===== config.mk =====
export PLATFORM = ihp-sg13g2
export DESIGN_NAME = uart_rx_fifo
export DESIGN_NICKNAME = d
export VERILOG_FILES = /design/src/rtl/uart_rx_fifo.sv
export SDC_FILE = /design/constraint.sdc
export NUM_CORES = 1
export LEC_CHECK = 0
export BUFFER_PORTS_ARGS = -buffer_cell sg13g2_buf_2
export CORE_UTILIZATION = 35
export CTS_BUF_LIST = sg13g2_buf_8
export DETAILED_ROUTE_END_ITERATION = 16
export SETUP_SLACK_MARGIN = 0.5
export SLEW_MARGIN = 40
export SYNTH_ARGS = -nofsm -noshare
export SYNTH_HDL_FRONTEND = slang
export SYNTH_SLANG_ARGS = --single-unit

===== constraint.sdc =====
create_clock -name clk -period 2.7 [get_ports clk]
set_input_delay 0.135 -clock clk [delete_from_list [all_inputs] [get_ports clk]]
set_output_delay 0.135 -clock clk [all_outputs]
set_load 0.01 [all_outputs]

===== src/rtl/uart_rx_fifo.sv =====
// ---------------------------------------------------------------------------
// uart_rx_fifo
//   Receive front end for the GPIO_1 BT/WiFi UART links: a 2-FF input
//   synchroniser, an oversampling 8N1 deserialiser and a show-ahead byte
//   FIFO presented as a valid/ready stream, plus sticky framing and overrun
//   status for firmware.
//
// Ports
//   clk        system clock, all logic on the rising edge
//   reset      synchronous, active-high
//   rxd        asynchronous serial input, idles high
//   out_data   head-of-FIFO byte (0 while the FIFO is empty)
//   out_valid  FIFO not empty
//   out_ready  consumer pop; a pop happens when out_valid && out_ready
//   count      number of bytes held (0..FIFO_DEPTH)
//   frame_err  sticky: a stop bit was sampled low
//   overrun    sticky: a byte arrived while the FIFO was full and was dropped
//   clear_err  one-cycle pulse clearing both sticky flags
// ---------------------------------------------------------------------------
module uart_rx_fifo #(
  parameter int CLK_HZ     = 50_000_000,
  parameter int BAUD       = 9600,
  parameter int OVERSAMPLE = 16,
  parameter int FIFO_DEPTH = 16
) (
  input  logic                            clk,
  input  logic                            reset,
  input  logic                            rxd,
  output logic [7:0]                      out_data,
  output logic                            out_valid,
  input  logic                            out_ready,
  output logic [$clog2(FIFO_DEPTH+1)-1:0] count,
  output logic                            frame_err,
  output logic                            overrun,
  input  logic                            clear_err
);

  // Oversampling tick divider, rounded to nearest and never below 1.
  localparam int DIV_RAW = (CLK_HZ + (BAUD * OVERSAMPLE) / 2) / (BAUD * OVERSAMPLE);
  localparam int DIV     = (DIV_RAW < 1) ? 1 : DIV_RAW;

  localparam int TW = (DIV > 1) ? $clog2(DIV) : 1;
  localparam int SW = $clog2(OVERSAMPLE);
  localparam int PW = $clog2(FIFO_DEPTH);
  localparam int CW = $clog2(FIFO_DEPTH + 1);

  localparam logic [TW-1:0] DIV_LAST  = TW'(DIV - 1);
  localparam logic [SW-1:0] HALF_LAST = SW'(OVERSAMPLE / 2 - 1);
  localparam logic [SW-1:0] BIT_LAST  = SW'(OVERSAMPLE - 1);
  localparam logic [CW-1:0] DEPTH_C   = CW'(FIFO_DEPTH);

  typedef enum logic [2:0] {
    IDLE,
    START,
    DATA,
    STOP,
    WAIT_HIGH
  } state_t;

  state_t state, state_nxt;

  logic          rx_meta, rxs;
  logic [TW-1:0] tick_cnt;
  logic [SW-1:0] samp_cnt;
  logic [2:0]    bit_cnt;
  logic [7:0]    shift_reg;
  logic          tick;

  // FSM strobes
  logic restart;     // IDLE->START: realign tick and sample counters
  logic samp_wrap;   // this tick ends a sample interval
  logic mid_tick;    // centre of the start bit
  logic bit_tick;    // centre of a data/stop bit
  logic push;        // good stop bit: byte in shift_reg is complete
  logic ferr_set;

  // FIFO
  logic [7:0]    mem [FIFO_DEPTH];
  logic [PW-1:0] wr_ptr, rd_ptr;
  logic          full, do_push, do_pop, ovr_set;

  // -------------------------------------------------------------------------
  // Input synchroniser; idles at 1 so reset never looks like a start bit.
  // -------------------------------------------------------------------------
  always_ff @(posedge clk) begin
    if (reset) begin
      rx_meta <= 1'b1;
      rxs     <= 1'b1;
    end else begin
      // NOTE: non-blocking assignments make this a true two-stage shift;
      // blocking ones here would collapse both flops into a single stage.
      rx_meta <= rxd;
      rxs     <= rx_meta;
    end
  end

  assign tick = (tick_cnt == DIV_LAST);

  // -------------------------------------------------------------------------
  // Receive FSM
  // -------------------------------------------------------------------------
  always_ff @(posedge clk) begin
    if (reset) state <= IDLE;
    else       state <= state_nxt;
  end

  always_comb begin
    // NOTE: every output gets a default before the case so no path can
    // leave one unassigned and infer a latch.
    state_nxt = state;
    restart   = 1'b0;
    push      = 1'b0;
    ferr_set  = 1'b0;
    mid_tick  = tick && (samp_cnt == HALF_LAST);
    bit_tick  = tick && (samp_cnt == BIT_LAST);
    samp_wrap = 1'b0;
    unique case (state)
      IDLE: begin
        if (!rxs) begin
          state_nxt = START;
          restart   = 1'b1;
        end
      end
      START: begin
        samp_wrap = mid_tick;
        // Line back high at mid start bit is a glitch, not a frame.
        if (mid_tick) state_nxt = rxs ? IDLE : DATA;
      end
      DATA: begin
        samp_wrap = bit_tick;
        if (bit_tick && bit_cnt == 3'd7) state_nxt = STOP;
      end
      STOP: begin
        samp_wrap = bit_tick;
        if (bit_tick) begin
          if (rxs) begin
            push      = 1'b1;
            state_nxt = IDLE;
          end else begin
            ferr_set  = 1'b1;
            state_nxt = WAIT_HIGH;
          end
        end
      end
      WAIT_HIGH: begin
        // Hold off until the line returns high so a break is one error,
        // not a stream of bogus frames.
        if (rxs) state_nxt = IDLE;
      end
      default: state_nxt = IDLE;
    endcase
  end

  // -------------------------------------------------------------------------
  // Bit timing and deserialiser
  // -------------------------------------------------------------------------
  always_ff @(posedge clk) begin
    if (reset) begin
      tick_cnt  <= '0;
      samp_cnt  <= '0;
      bit_cnt   <= '0;
      shift_reg <= '0;
    end else begin
      if (restart) begin
        tick_cnt <= '0;
        samp_cnt <= '0;
      end else begin
        tick_cnt <= tick ? '0 : tick_cnt + TW'(1);
        if (tick) samp_cnt <= samp_wrap ? '0 : samp_cnt + SW'(1);
      end
      if (state == START && mid_tick) bit_cnt <= '0;
      if (state == DATA && bit_tick) begin
        shift_reg <= {rxs, shift_reg[7:1]};  // LSB arrives first
        bit_cnt   <= bit_cnt + 3'd1;
      end
    end
  end

  // -------------------------------------------------------------------------
  // Byte FIFO. When full, a simultaneous pop frees the slot being written,
  // so push+pop is always accepted.
  // -------------------------------------------------------------------------
  assign full      = (count == DEPTH_C);
  assign out_valid = (count != '0);
  assign do_pop    = out_valid && out_ready;
  assign do_push   = push && (!full || do_pop);
  assign ovr_set   = push && full && !do_pop;
  assign out_data  = out_valid ? mem[rd_ptr] : 8'h00;

  // NOTE: the storage array has no reset; out_data is masked while empty,
  // so stale entries are never observable and the RAM maps cleanly.
  always_ff @(posedge clk) begin
    if (do_push) mem[wr_ptr] <= shift_reg;
  end

  always_ff @(posedge clk) begin
    if (reset) begin
      wr_ptr <= '0;
      rd_ptr <= '0;
      count  <= '0;
    end else begin
      if (do_push) wr_ptr <= wr_ptr + PW'(1);
      if (do_pop)  rd_ptr <= rd_ptr + PW'(1);
      unique case ({do_push, do_pop})
        2'b10:   count <= count + CW'(1);
        2'b01:   count <= count - CW'(1);
        default: count <= count;
      endcase
    end
  end

  // Sticky status: a new error in the clear cycle keeps the flag set.
  always_ff @(posedge clk) begin
    if (reset) begin
      frame_err <= 1'b0;
      overrun   <= 1'b0;
    end else begin
      if (ferr_set)       frame_err <= 1'b1;
      else if (clear_err) frame_err <= 1'b0;
      if (ovr_set)        overrun   <= 1'b1;
      else if (clear_err) overrun   <= 1'b0;
    end
  end

endmodule

# [Word level (Yosys, flattened, before mapping)]
# Memory sizes are Yosys's and may differ from the RTL's. A register that Yosys moved wholly into a read port is not among the register bits.
# Index checks and enable logic that the tools add are counted.
[word_totals] wordCells=86 regBits=44 inputBits=5 mem_count=1 ram_bits=128 out_inout_bits=16
[classes] muxes=28 reduce_logical=22 add_sub_neg=7 n_eq_ne=16
[mem_list] memory="mem" words=16 width=8 read_ports=1 rd_ports_with_merged_regs=1 wr=1 line="78" rtl="logic [7:0] mem [FIFO_DEPTH];"
[op_table] operator="$mux 3" count=8
[op_table] operator="$pmux 3 s5" count=1
[op_table] operator="$add 4x1->4 const B" count=3
[op_table] operator="$mux 1" count=12
[op_table] operator="$mux 4" count=3
[op_table] operator="$ne 2x2->1 const B" count=5
[op_table] operator="$pmux 5 s2" count=1
[op_table] operator="$add 9x1->9 const B" count=1
[op_table] operator="$eq 9x9->1 const B" count=1
[op_table] operator="$logic_and 1x1->1" count=9
[op_table] operator="$mux 8" count=1
[op_table] operator="$reduce_bool 2->1" count=4
[op_table] operator="$eq 3x2->1 const B" count=2
[op_table] operator="$eq 3x3->1 const B" count=2
[op_table] operator="$add 5x1->5 const B" count=1
[op_table] operator="$eq 5x5->1 const B" count=1
[op_table] operator="$reduce_and 5->1" count=1
[op_table] operator="$reduce_bool 5->1" count=1
[op_table] operator="$sub 5x1->5 const B" count=1
[op_table] operator="$eq 4x3->1 const B" count=1
[op_table] operator="$eq 4x4->1 const B" count=1
[op_table] operator="$reduce_or 2->1" count=2
[op_table] operator="$add 3x1->3 const B" count=1
[op_table] operator="$eq 3x1->1 const B" count=1
[op_table] operator="other kinds (8)" count=9

# [Depth between registers and ports, before layout]
# Gate-level depths: netlist (run 1).
[depth] word_depth=7 depth_mapped=10 ltp_nobuf=6

# [Worst setup path before layout (run 1)]
# Ideal clock, no wire load.
[synth_timing] path_type="register -> register" from="register tick_cnt[0]" to="memory mem[7][0]" path_stages_with_launch=9 setup_ps=118 required_time_ps=2582 period_less_slack_ps=1418 setup_slack_ps=1282 arrival_time_ps=1300 path_buffers=2 cell_sequence="dfrbpq_1 -> nand2b_1 -> or4_2 -> nor3_2 -> nand3_1 -> buf_4 -> or3_1 -> buf_4 -> mux2_1"
[synth_between] elab_chain_len=7
[synth_rtl] element="from (decl)" line="63" rtl="logic [TW-1:0] tick_cnt;"
[synth_rtl] element="from (signal assigned)" line="168" rtl="tick_cnt <= tick ? '0 : tick_cnt + TW'(1);"
[synth_rtl] element="$eq 9x9->1" line="97" rtl="assign tick = (tick_cnt == DIV_LAST);"
[synth_rtl] element="$logic_and 1x1->1" line="115" rtl="bit_tick = tick && (samp_cnt == BIT_LAST);"
[synth_rtl] element="$mux 1" line="135" rtl="if (bit_tick) begin"
[synth_rtl] element="$mux 1" line="117" rtl="unique case (state)"
[synth_rtl] element="$logic_and 1x1->1" line="186" rtl="assign do_push = push && (!full || do_pop);"
[synth_rtl] element="$mux 1" line="193" rtl="if (do_push) mem[wr_ptr] <= shift_reg;"
[synth_rtl] element="$mux 1 (not written as such)" line="193"
[synth_rtl] element="to (decl)" line="78"
# Every way passes these cells.

==> impl.org, run 1 <==
** Synthesis
- Number of storage elements in the synthesis netlist :: 176
- Post-synthesis cell type count :: 37
- Mapped cell area :: 15300 um^2
- Of the synthesized area, sequential elements account for 0.563.
- Synthesized instance count :: 647
- For this run, the leading register cell type out of synthesis is dfrbpq_1.
- For this run, the number of Yosys warnings is 1.
- Each instance of the synthesized netlist takes up on average 23.7 um^2.

** Die
- The floorplan has 54 rows.
- Number of primary I/O pins :: 21
- The die covers 59700 um^2.
- Starting density of the core :: 0.360
- The die is 244 um tall.
- TAP cells :: 0
- The total area inside the core boundary comes to 42600 um^2.
- Measured along the x axis, the die boundary spans 244 um.

** Global route
- The first global-routing pass estimated 36200 um of wire.
- The initial antenna violation count is 0.
- Pin count of the biggest net entering global routing :: 17
- For this run the aggregate overflow at the end of global routing stands at 0.
- The number of global-route vias before repair was 5452.
- Total routing usage reported by global routing :: 0.0529

** Finish
- Summing all non-filler instances in the final layout gives an area of 17800 um^2.
- Of the cells placed in the final design, the portion with a size suffix greater than 1 is 0.0893.
- Relative to the synthesized area, the layout overhead comes to 16.0%.
- The filler cells instantiated in the layout total 2511.
- The library cells used most frequently in the layout, excluding fill and tap cells, are 176 x dfrbpq_1, 176 x tiehi, 130 x mux2_1.
- Number of nets at the end of the flow :: 876
- For this run, the number of standard cells in the final layout without fillers is 885.
- The register with the most flip-flops in the layout has 128 of them.
- Antenna cell count :: 0
- For this run, the share of the core covered by cells in the final layout is 0.417.

** Drt
- DRC violation total after the first TritonRoute iteration :: 188
- Drt pass-1 iters :: 4
- In this run the remaining antenna-violating nets after routing total 0.
- Total length of routed wires :: 22800 um
- Summing over every cut layer, the via total after detailed routing is 4896.
- # DRC :: 0
- After detailed routing, the average wire length per cell comes to 25.8 um.
- Vias per cell :: 5.53

** STA
- Setup repair after global routing missed its margin :: false
- Between clock sinks in the finished design, the worst skew comes to 5.48 ps.
- Setup violations remaining at the end of the flow were counted as 0.
- Number of slew-limit violations in the final report :: 0
- Of the available clock period, the critical path in the final layout requires 0.752.
- Counting I/O delays and the setup requirement, the final critical path takes 2030 ps.
- The worst pin sits at a relative slew slack of 0.790.
- Count of final hold-check violations :: 0
- For the final routed database, the setup TNS stands at 0 ps.
- Slew at the pin closest to its max-slew limit :: 525 ps
- Number of max-fanout violations in the final report :: 1
- Max frequency :: 0.492 GHz

** Power
- Power Dens Cells :: 355 nW/um^2
- Summed over all cells, the static leakage comes to 1.64 uW.
- Maximum resistive drop on vdd :: 4.34 mV

** Clocking
- Level count of the clock H-tree :: 5
- # clock sinks :: 176
- CTS placed an instance of buf_8 at the clock tree root.
- The number of setup buffers added after CTS is 0.
- TritonCTS built the clock tree.
- Clock latency on the worst-skew pair :: 300 ps
- Counting the buffers created by CTS gives 49.
- The clock passes through at most 3 buffers.
- After clock tree synthesis, the clock-pin slew on the worst setup and hold paths is 30 ps.

** Run
- Across the run, the number of max-cap violations was 0.

** Worst hold path
- Class of the most critical hold timing path :: in -> reg
- Hold-critical path depth :: 3

** Place
- The HPWL after detailed placement is 16800 um.
- I/O Buffers :: 20
- Total placed instance area :: 16500 um^2
- Including well taps, the total number of placed cells is 819.
- At the end of routability-driven placement, the weighted congestion stood at 0.448.

** Run status
- The checks that failed: fanout limit.
- The flow ran to the end, but the final reports show violations.

** Worst setup path
- Top fanout value on the critical path :: 8
- Worst reg-to-reg path cell count :: 6
- STA puts the critical path data required time at 2570 ps.
- Arrival @ worst endpoint :: 1900 ps
- STA classifies the critical path startpoint as a flip-flop.
- Critical path start-end classification :: reg -> out
- Nature of the critical path endpoint :: output pin
cell usage after synthesis (all sizes together) (4+ instances only):
master,instances,share of area
nor2,41,0.019
buf,67,0.037
nor3,16,0.012
a22oi,4,0.0028
xnor2,10,0.0095
nand2b,11,0.0065
o21ai,12,0.0071
inv,14,0.0050
mux4,40,0.099
and4,5,0.0047
dfrbpq,176,0.56
nand4,7,0.0050
nor4,6,0.0050
or2,7,0.0041
xor2,9,0.0085
or3,4,0.0033
mux2,131,0.16
and3,4,0.0033
nand3b,4,0.0033
nand2,31,0.015
nand3,8,0.0047
nor2b,11,0.0065
a21oi,17,0.010
critical path: stages (launching register included):
cell and delay [ps]:
dfrbpq_1 400, buf_1 430, mux4_1 380, mux4_1 200
nor2b_1 80, buf_2 100
power by group:
| group | switching, uW | internal [uW] |
|---|---|---|
| sequential | 69.6 | 3600 |
| clock | 774 | 1350 |
| combinational | 255 | 270 |
| total | 1100 | 5220 |
kinds of logic (layout without fill, tap and decap cells):
kind of cell	Yosys count	after routing	synth area share
other	1	176	0.000474
AND/OR/NAND/NOR	160	160	0.0963
flip-flops	176	176	0.563
XOR/XNOR	19	19	0.0180
multiplexers	171	171	0.255
buffers and inverters	81	144	0.0423
AO/OA/AOI/OAI	39	39	0.0257
layer usage:
layer,global-route usage,vias up,routed length [um]
Metal3,0.0920,25,10600
Metal4,0,0,85
Metal5,0,-,0
Metal1,-,2765,-
Metal2,0.122,2106,12100
path summary, 6_finish.rpt:
check,end,from,slack (ps)
setup / recovery,out_data[4],flip-flop,670
hold / removal,samp_cnt[3],reset,100
setup reg to reg,mem[3][1],tick_cnt[2],750
hold reg to reg,rxs,rx_meta,280
final cells by class:
cell class / instances / area, um^2 / area share
clock buffer: 49 / 1160 / 0.0650
clock inverter: 16 / 87.1 / 0.00490
inverter: 14 / 76.2 / 0.00429
multi-input combinational: 389 / 6050 / 0.340
timing repair buffer: 65 / 517 / 0.0291
tie: 176 / 1280 / 0.0718
sequential: 176 / 8620 / 0.485
stage by stage:
step                      hold slack (ps)  setup slack (ps)  total power [uW]
after floorplan                       240              1280              4090
after global placement                271               827              4240
after detailed placement              270               736              4240
after CTS                            85.0               611              6360
after global routing                 96.7               529              6540
final                                 104               669              6320
timing repair:
item / CTS / global route
resized for setup: 0 / 0
hold buffers: 1 / 0
hold endpoints to repair: 1 / 0
endpoints found under the setup margin: 0 / 0
No activity file was read; power rests on OpenSTA's default activity.
==> inputs of run 2 (changes only) <==
--- a/config.mk
+++ b/config.mk
@@ -5,6 +5,7 @@
 export SDC_FILE = /design/constraint.sdc
 export NUM_CORES = 1
 export LEC_CHECK = 0
+export ABC_AREA = 1
 export BUFFER_PORTS_ARGS = -buffer_cell sg13g2_buf_2
 export CORE_UTILIZATION = 35
 export CTS_BUF_LIST = sg13g2_buf_8
==> constraint.sdc (replaced) <==
create_clock -name clk -period 2.1 [get_ports clk]
set_input_delay 0.105 -clock clk [delete_from_list [all_inputs] [get_ports clk]]
set_output_delay 0.105 -clock clk [all_outputs]
set_load 0.01 [all_outputs]
==> impl.org, run 2 <==
** Die
- TAP cells :: 0
- Pin placement for this block handled 21 I/O pins.
- Die Ht :: 249 um
- Die footprint :: 61800 um^2
- Core footprint :: 45100 um^2
- Starting density of the core :: 0.354
- Placement Rows :: 56
- X dimension of the die :: 249 um

** Finish
- Number of nets at the end of the flow :: 1343
- Counting the fill cells in the layout gives 2731.
- Top library cells by usage in the layout, fill and taps aside :: 212 x o21ai_1, 176 x tiehi, 171 x dfrbpq_1
- In the final layout, flip-flops and latches occupy 8630 um^2.
- The library cell used most frequently in the layout, excluding fill and tap cells, is o21ai_1.
- Synth-to-Final Area Change :: 23.6%
- Fraction of final layout cells sized beyond drive strength 1 :: 0.141
- In the final layout, the multi-input gates occupy 5830 um^2.
- Antenna cell count :: 0
- Largest register FFs :: 128

** Power
- Power spread over the standard cell area amounts to 446 nW/um^2.
- After layout, the design draws a total of 8810 uW.
- Of the total power, the clock network draws 0.312.
- Switching share of power :: 0.216
- The share of total power dissipated in combinational logic is 0.156.
- Maximum resistive drop on vdd :: 9.41 mV
- Register share of total power :: 0.532
- Summed over all cells, the static leakage comes to 1.69 uW.
- The internal power of the cells totals 6910 uW.
- Sw Pwr :: 1900 uW

** STA
- Setup repair after global routing could not meet its margin everywhere.
- Max frequency :: 0.626 GHz
- The final number of hold-violating endpoints is 0.
- Final TNS setup :: 0 ps
- Slew headroom :: 0.871
- Slew at the pin closest to its max-slew limit :: 324 ps
- The number of max-fanout violations in the final report was 1.
- The clock period could shrink to 1600 ps.
- Dividing the final minimum period by the clock period gives 0.761.
- Post-Route Skew :: 7.18 ps
- Number of slew-limit violations in the final report :: 0
- Setup violators final :: 0
- Setup slack on the critical path of the routed design comes to 502 ps.

** Global route
- GR Layer Usage Metal3 :: 0.106
- Antenna violations before repair :: 0
- For this run, global-route usage on Metal2 was measured as 0.158.
- Summed over all layers, the global routing overflow is 0.
- Entering global routing, the biggest net connects 17 pins.
- GR peak layer :: Metal2
- Number of global-route vias before repair :: 7406
- Total routing usage reported by global routing :: 0.0652
- Metal4 global-route usage :: 0.00247
- The first global-routing pass estimated 47200 um of wire.

** Drt
- Wire per inst :: 22.6 um
- Once detail routing completed, the nets flagged for antenna violations numbered 0.
- For this block, the initial DRC count from the detailed router was 401.
- Vias per cell :: 5.51
- # DRC :: 0
- The first detailed-routing pass took 5 iterations.
- Total length of routed wires :: 30500 um
- Routed via count :: 7445
- In the detailed route, the total length drawn on Metal4 is 1020 um.
- After detailed routing, the wire length on Metal2 is 16200 um.
- Wire length on Metal3 :: 13300 um

** Worst hold path
- The path class of the tightest hold or removal check is in -> reg.
- The worst hold path terminates at frame_err.
- Counting instances, the worst hold path has a depth of 4.
- Hold Startpoint :: clear_err

** Worst setup path
- The worst setup path is captured at an output pin.
- The worst register-to-register path begins at state[1].
- Kind of launch point of the worst setup path :: flip-flop
- Counting cells, the worst reg-to-reg path comes to 13.
- R2R Path End :: shift_reg[2]
- Arrival @ worst endpoint :: 1490 ps
- Of all nets on the critical path, the largest fanout is 8.
- Data on the critical path is required at its endpoint by 2000 ps.
- The worst setup path is of the reg -> out kind.
- The setup check on the worst reg-to-reg path leaves a slack of 520 ps.

** Run status
- Run status :: complete, but fails checks
- The final reports fail on fanout limit.

** Synthesis
- Summing every instance area after synthesis gives 16000 um^2.
- The netlist uses 33 different library cells.
- Most used DFF post-synth :: dfrbpq_1
- Each instance of the synthesized netlist takes up on average 16.2 um^2.
- Cells taking the most area after synthesis :: dfrbpq_1 54%, o21ai_1 12%, nand2_1 7.0%, a21oi_1 5.7%, buf_16 3.1%
- Most repeated cell in the gate-level netlist after synthesis :: o21ai_1
- Cell types with the highest counts after synthesis :: 212 x o21ai_1, 176 x dfrbpq_1, 153 x nand2_1, 101 x a21oi_1, 85 x inv_1
- Yosys warnings :: 1
- For this run, the register share of the synthesized area comes to 0.540.
- After technology mapping, the gate count stands at 987.
- The share of synthesized area in the top cell type comes to 0.540.
- Of all cell types, the one taking the most synthesized area is dfrbpq_1.
- In this run, synthesis produced a sequential element count of 176.

** Clocking
- The H-tree was split into 5 levels.
- The tree is rooted in a buf_8.
- TritonCTS built the clock tree.
- Clk pin slew, worst setup/hold paths :: 30 ps
- # clock sinks :: 176
- The clock passes through at most 3 buffers.
- The later pin in the worst-skew pair is clocked with a latency of 310 ps.
- Number of buffers added by the clock tree synthesis step :: 49

** Run
- Max-cap violations in this run came to 0.

** Place
- I/O Buffers :: 20
- Total half-perimeter wirelength after legalization and detailed placement :: 21200 um
- DP Worst Slack :: 221 ps
- At the end of routability-driven placement, the weighted congestion stood at 0.475.
==> run 2: changes by cell type after synthesis, moves of 10 or more <==
| cell | previous run | this run |
|---|---|---|
| nand2_1 | 31 | 153 |
| buf_4 | 6 | 17 |
| mux4_1 | 40 | 0 |
| o21ai_1 | 12 | 212 |
| a21o_1 | 3 | 34 |
| nand2_2 | 0 | 14 |
| mux2_1 | 130 | 0 |
| inv_1 | 14 | 85 |
| nand3_1 | 8 | 42 |
| nor3_1 | 11 | 21 |
| a21oi_1 | 16 | 101 |
| buf_16 | 0 | 11 |
==> run 2: final cells by class <==
type	count	share of cell area
clock buffer	49	0.0585
clock inverter	16	0.00441
inverter	88	0.0259
multi-input combinational	648	0.295
sequential	176	0.437
tie	176	0.0647
timing repair buffer	199	0.114
==> run 2: worst max-delay path by stage <==
stage	start	endpoint	slack (ps)	cells after the start
3_5_place_dp	tick_cnt[6]	mem[11][0]	220	10
5_1_grt	flip-flop	out_data[4]	360	10
2_1_floorplan	state[2]	mem[2][0]	700	11
4_1_cts	flip-flop	out_data[6]	470	10
3_3_place_gp	state[1]	mem[11][6]	270	11
6_report	flip-flop	out_data[0]	500	10
==> run 2: logic make-up (layout without fill, tap and decap cells) <==
family / Yosys count / after routing / share of synthesized area
other cells: 1 / 176 / 0.000454
buf+inv: 162 / 352 / 0.100
simple gates: 295 / 295 / 0.150
compound gates: 350 / 350 / 0.207
flops: 176 / 176 / 0.540
xor+xnor: 3 / 3 / 0.00273
==> run 2: per-layer routing <==
metal / vias to the layer above / share of wire
Metal3: 142 / 0.44
Metal1: 3976 / -
Metal4: 2 / 0.033
Metal2: 3325 / 0.53
Metal5: - / 0.00049
==> run 2: metrics by stage <==
| stage | std cells | cell area (um^2) | utilization | hold slack [ps] |
|---|---|---|---|---|
| after floorplan | 1162 | 17200 | - | 202 |
| after global placement | 1210 | 17100 | 0.379 | 256 |
| after detailed placement | 1210 | 17100 | 0.379 | 263 |
| after CTS | 1319 | 19300 | 0.427 | 12.5 |
| after global routing | 1352 | 19700 | 0.438 | 12.5 |
| final | 1352 | 19700 | 0.438 | 46.0 |
==> run 2: worst max-delay path, stage by stage, from the launching register on <==
cell and delay (ps):
dfrbpq_2 200, buf_2 90, buf_8 80, buf_16 70, buf_16 70, a21o_1 100, a21oi_1 50, o21ai_1 160
nand3_1 150, a21oi_1 110, buf_2 120
==> run 2: repair_timing <==
item                                    CTS  global route
setup buffers                            42            33
gates cloned                              0             0
hold endpoints to repair                  7             0
pin swaps                                27            26
endpoints found under the setup margin  130           120
resized for setup                        70            42
hold buffers                              2             0
==> run 2: power by group through the flow <==
| stage | sequential [uW] | combinational, uW | clock (uW) |
|---|---|---|---|
| after CTS | 4690 | 1320 | 2770 |
| after floorplan | 4720 | 800 | 0 |
| after detailed placement | 4740 | 1210 | 0 |
| after global routing | 4700 | 1520 | 2940 |
| final | 4690 | 1370 | 2750 |
| after global placement | 4730 | 1210 | 0 |
==> inputs of run 3 (changes only) <==
==> constraint.sdc (replaced) <==
create_clock -name clk -period 1.6 [get_ports clk]
set_input_delay 0.08 -clock clk [delete_from_list [all_inputs] [get_ports clk]]
set_output_delay 0.08 -clock clk [all_outputs]
set_load 0.01 [all_outputs]
==> impl.org, run 3 (synthesis gave the netlist of run 2 again) <==
** Run status
- The run finished, with violations left.
- Violations in the final reports :: fanout limit

** Finish
- In the layout the commonest cells are 212 x o21ai_1, 176 x tiehi, 163 x dfrbpq_1.
- From synthesis to final layout, the design area changed by 33.6%.
- Number of nets at the end of the flow :: 1371
- Most frequent standard cell in the layout excluding fill and tap cells :: o21ai_1
- Once layout is done, the placed cells without fillers occupy 21300 um^2.
- Antenna cell count :: 0
- The register with the most flip-flops in the layout has 128 of them.
- Number of inserted filler cells in the final layout :: 2595
- Fraction of final layout cells sized beyond drive strength 1 :: 0.264

** STA
- Setup violators final :: 0
- The count of pins over their slew limit is 0.
- Static timing analysis puts the maximum clock frequency at 0.661 GHz.
- Post-Route Skew :: 6.91 ps
- Measured against its own limit, the worst slew margin works out to 0.881.
- Setup repair after global routing could not meet its margin everywhere.
- Count of final hold-check violations :: 0
- Slew at the pin closest to its max-slew limit :: 298 ps
- Number of max-fanout violations in the final report :: 1
- Dividing the final minimum period by the clock period gives 0.945.
- Adding up every negative setup slack in the final design gives 0 ps.
- Clock period minus worst slack :: 1510 ps

** Drt
- Vias per cell :: 5.48
- Detailed routing inserted a total of 7561 vias.
- Wire length on Metal3 :: 13400 um
- The first routing iteration left 371 violations.
- Dividing the detail-routed wire length by the instance count gives 22.8 um.
- Post-detailed-route count of antenna-violating nets :: 0
- After detailed routing, the number of remaining DRC violations is 0.
- DRT Metal2 WL :: 16700 um
- Detail Route Metal4 WL :: 1340 um
- Drt pass-1 iters :: 4
- Total length of routed wires :: 31500 um

** Clocking
- Clock latency on the worst-skew pair :: 310 ps
- CTS tree :: built
- The tree is rooted in a buf_8.
- Number of buffers added by the clock tree synthesis step :: 49
- The clock drives 176 sinks.
- The clock passes through at most 3 buffers.
- Clk pin slew, worst setup/hold paths :: 30 ps
- Level count of the clock H-tree :: 5

** Place
- Input and output buffers added on the ports amount to 20.
- At the end of routability-driven placement, the weighted congestion stood at 0.472.
- The placed instances occupy a cell area of 17400 um^2.
- Total half-perimeter wirelength after legalization and detailed placement :: 21300 um

** Die
- The region available for standard cell placement spans 45100 um^2.
- Die footprint :: 61800 um^2
- The die is 249 um wide.
- During I/O placement, the number of pins put on the boundary was 21.
- During tapcell insertion the tool placed 0 well taps.
- After floorplanning, the core was divided into 56 placement rows.
- The initial utilization of the core area, before any placement, comes to 0.354.
- Die Ht :: 249 um

** Power
- Total power for the finished layout comes to 11900 uW.
- In this run the static leakage power is 1.63 uW.
- Power spread over the standard cell area amounts to 556 nW/um^2.
- Maximum resistive drop on vdd :: 18.1 mV

** Worst hold path
- Class of the most critical hold timing path :: in -> reg
- In this run the most critical hold path is launched from out_ready.
- Hold-critical path depth :: 5

** Global route
- The number of global-route vias before repair came to 7445.
- Antenna violations before repair :: 0
- For this run, the total global-route usage over all layers was measured as 0.0655.
- After global routing the overflow that remains totals 0.
- Wire length of the first global-routing pass :: 47400 um
- Pin count of the biggest net entering global routing :: 17

** Worst setup path
- Arrival @ worst endpoint :: 1430 ps
- Kind of launch point of the worst setup path :: flip-flop
- The endpoint identified for the worst register-to-register timing path is bit_cnt[2].
- Worst reg-to-reg path cell count :: 13
- The setup check on the worst reg-to-reg path leaves a slack of 130 ps.
- Nature of the critical path endpoint :: output pin
- Data on the critical path is required at its endpoint by 1520 ps.
- Top fanout value on the critical path :: 7
- Critical path start-end classification :: reg -> out
- The startpoint identified for the worst register-to-register timing path is tick_cnt[6].

** Run
- Maximum Capacitance Violations :: 0
run 3: area by class of cell:
cell class / instances / area [um^2] / area share
Sequential cell: 176 / 8650 / 0.405
Timing Repair Buffer: 227 / 3300 / 0.155
Clock inverter: 16 / 87.1 / 0.00408
Multi-Input combinational cell: 648 / 6330 / 0.296
Clock buffer: 49 / 1160 / 0.0542
Tie cell: 176 / 1280 / 0.0599
Inverter: 88 / 541 / 0.0253
run 3: how the worst max path moves through the flow:
stage / from / endpoint / cells after the start
after floorplan: state[2] / mem[2][0] / 11
after global placement: state[1] / mem[6][3] / 9
after detailed placement: state[1] / mem[6][6] / 9
after CTS: flip-flop / out_data[6] / 9
after global routing: flip-flop / out_data[1] / 9
final: flip-flop / out_data[1] / 9
run 3: through the flow:
step | std cells | hold slack, ps | setup slack (ps) | utilization
floorplan | 1162 | 177 | 220 | -
global placement | 1219 | 241 | 12.6 | 0.386
detailed placement | 1219 | 252 | -43.5 | 0.386
CTS | 1344 | 98.1 | 56.6 | 0.446
global route | 1380 | 102 | -99.9 | 0.473
finish | 1380 | 110 | 87.3 | 0.473
run 3: what timing repair did:
item / 4_1_cts / 5_1_grt
endpoints found under the setup margin: 171 / 180
resized for setup: 162 / 143
pin swaps: 53 / 59
setup buffers: 57 / 36
hold buffers: 3 / 0
endpoints found under the hold margin: 12 / 0
run 3: where the power goes:
group	switching (uW)	internal, uW
clock	1330	2270
combinational	1240	869
sequential	64.6	6100
run 3: metal layers:
metal	GRT usage	vias to the layer above	part of all wire
Metal1	-	4054	-
Metal2	0.159	3341	0.53
Metal3	0.106	164	0.42
Metal4	0.00240	2	0.042
Metal5	0	-	0.00076
run 3: worst max-delay path, stage by stage, from the launching register on:
cell and delay, ps:
dfrbpq_2 200, inv_4 50, buf_16 80, buf_16 70
buf_2 90, a21oi_1 80, o21ai_1 190, nand3_1 150
a21oi_2 100, buf_2 110
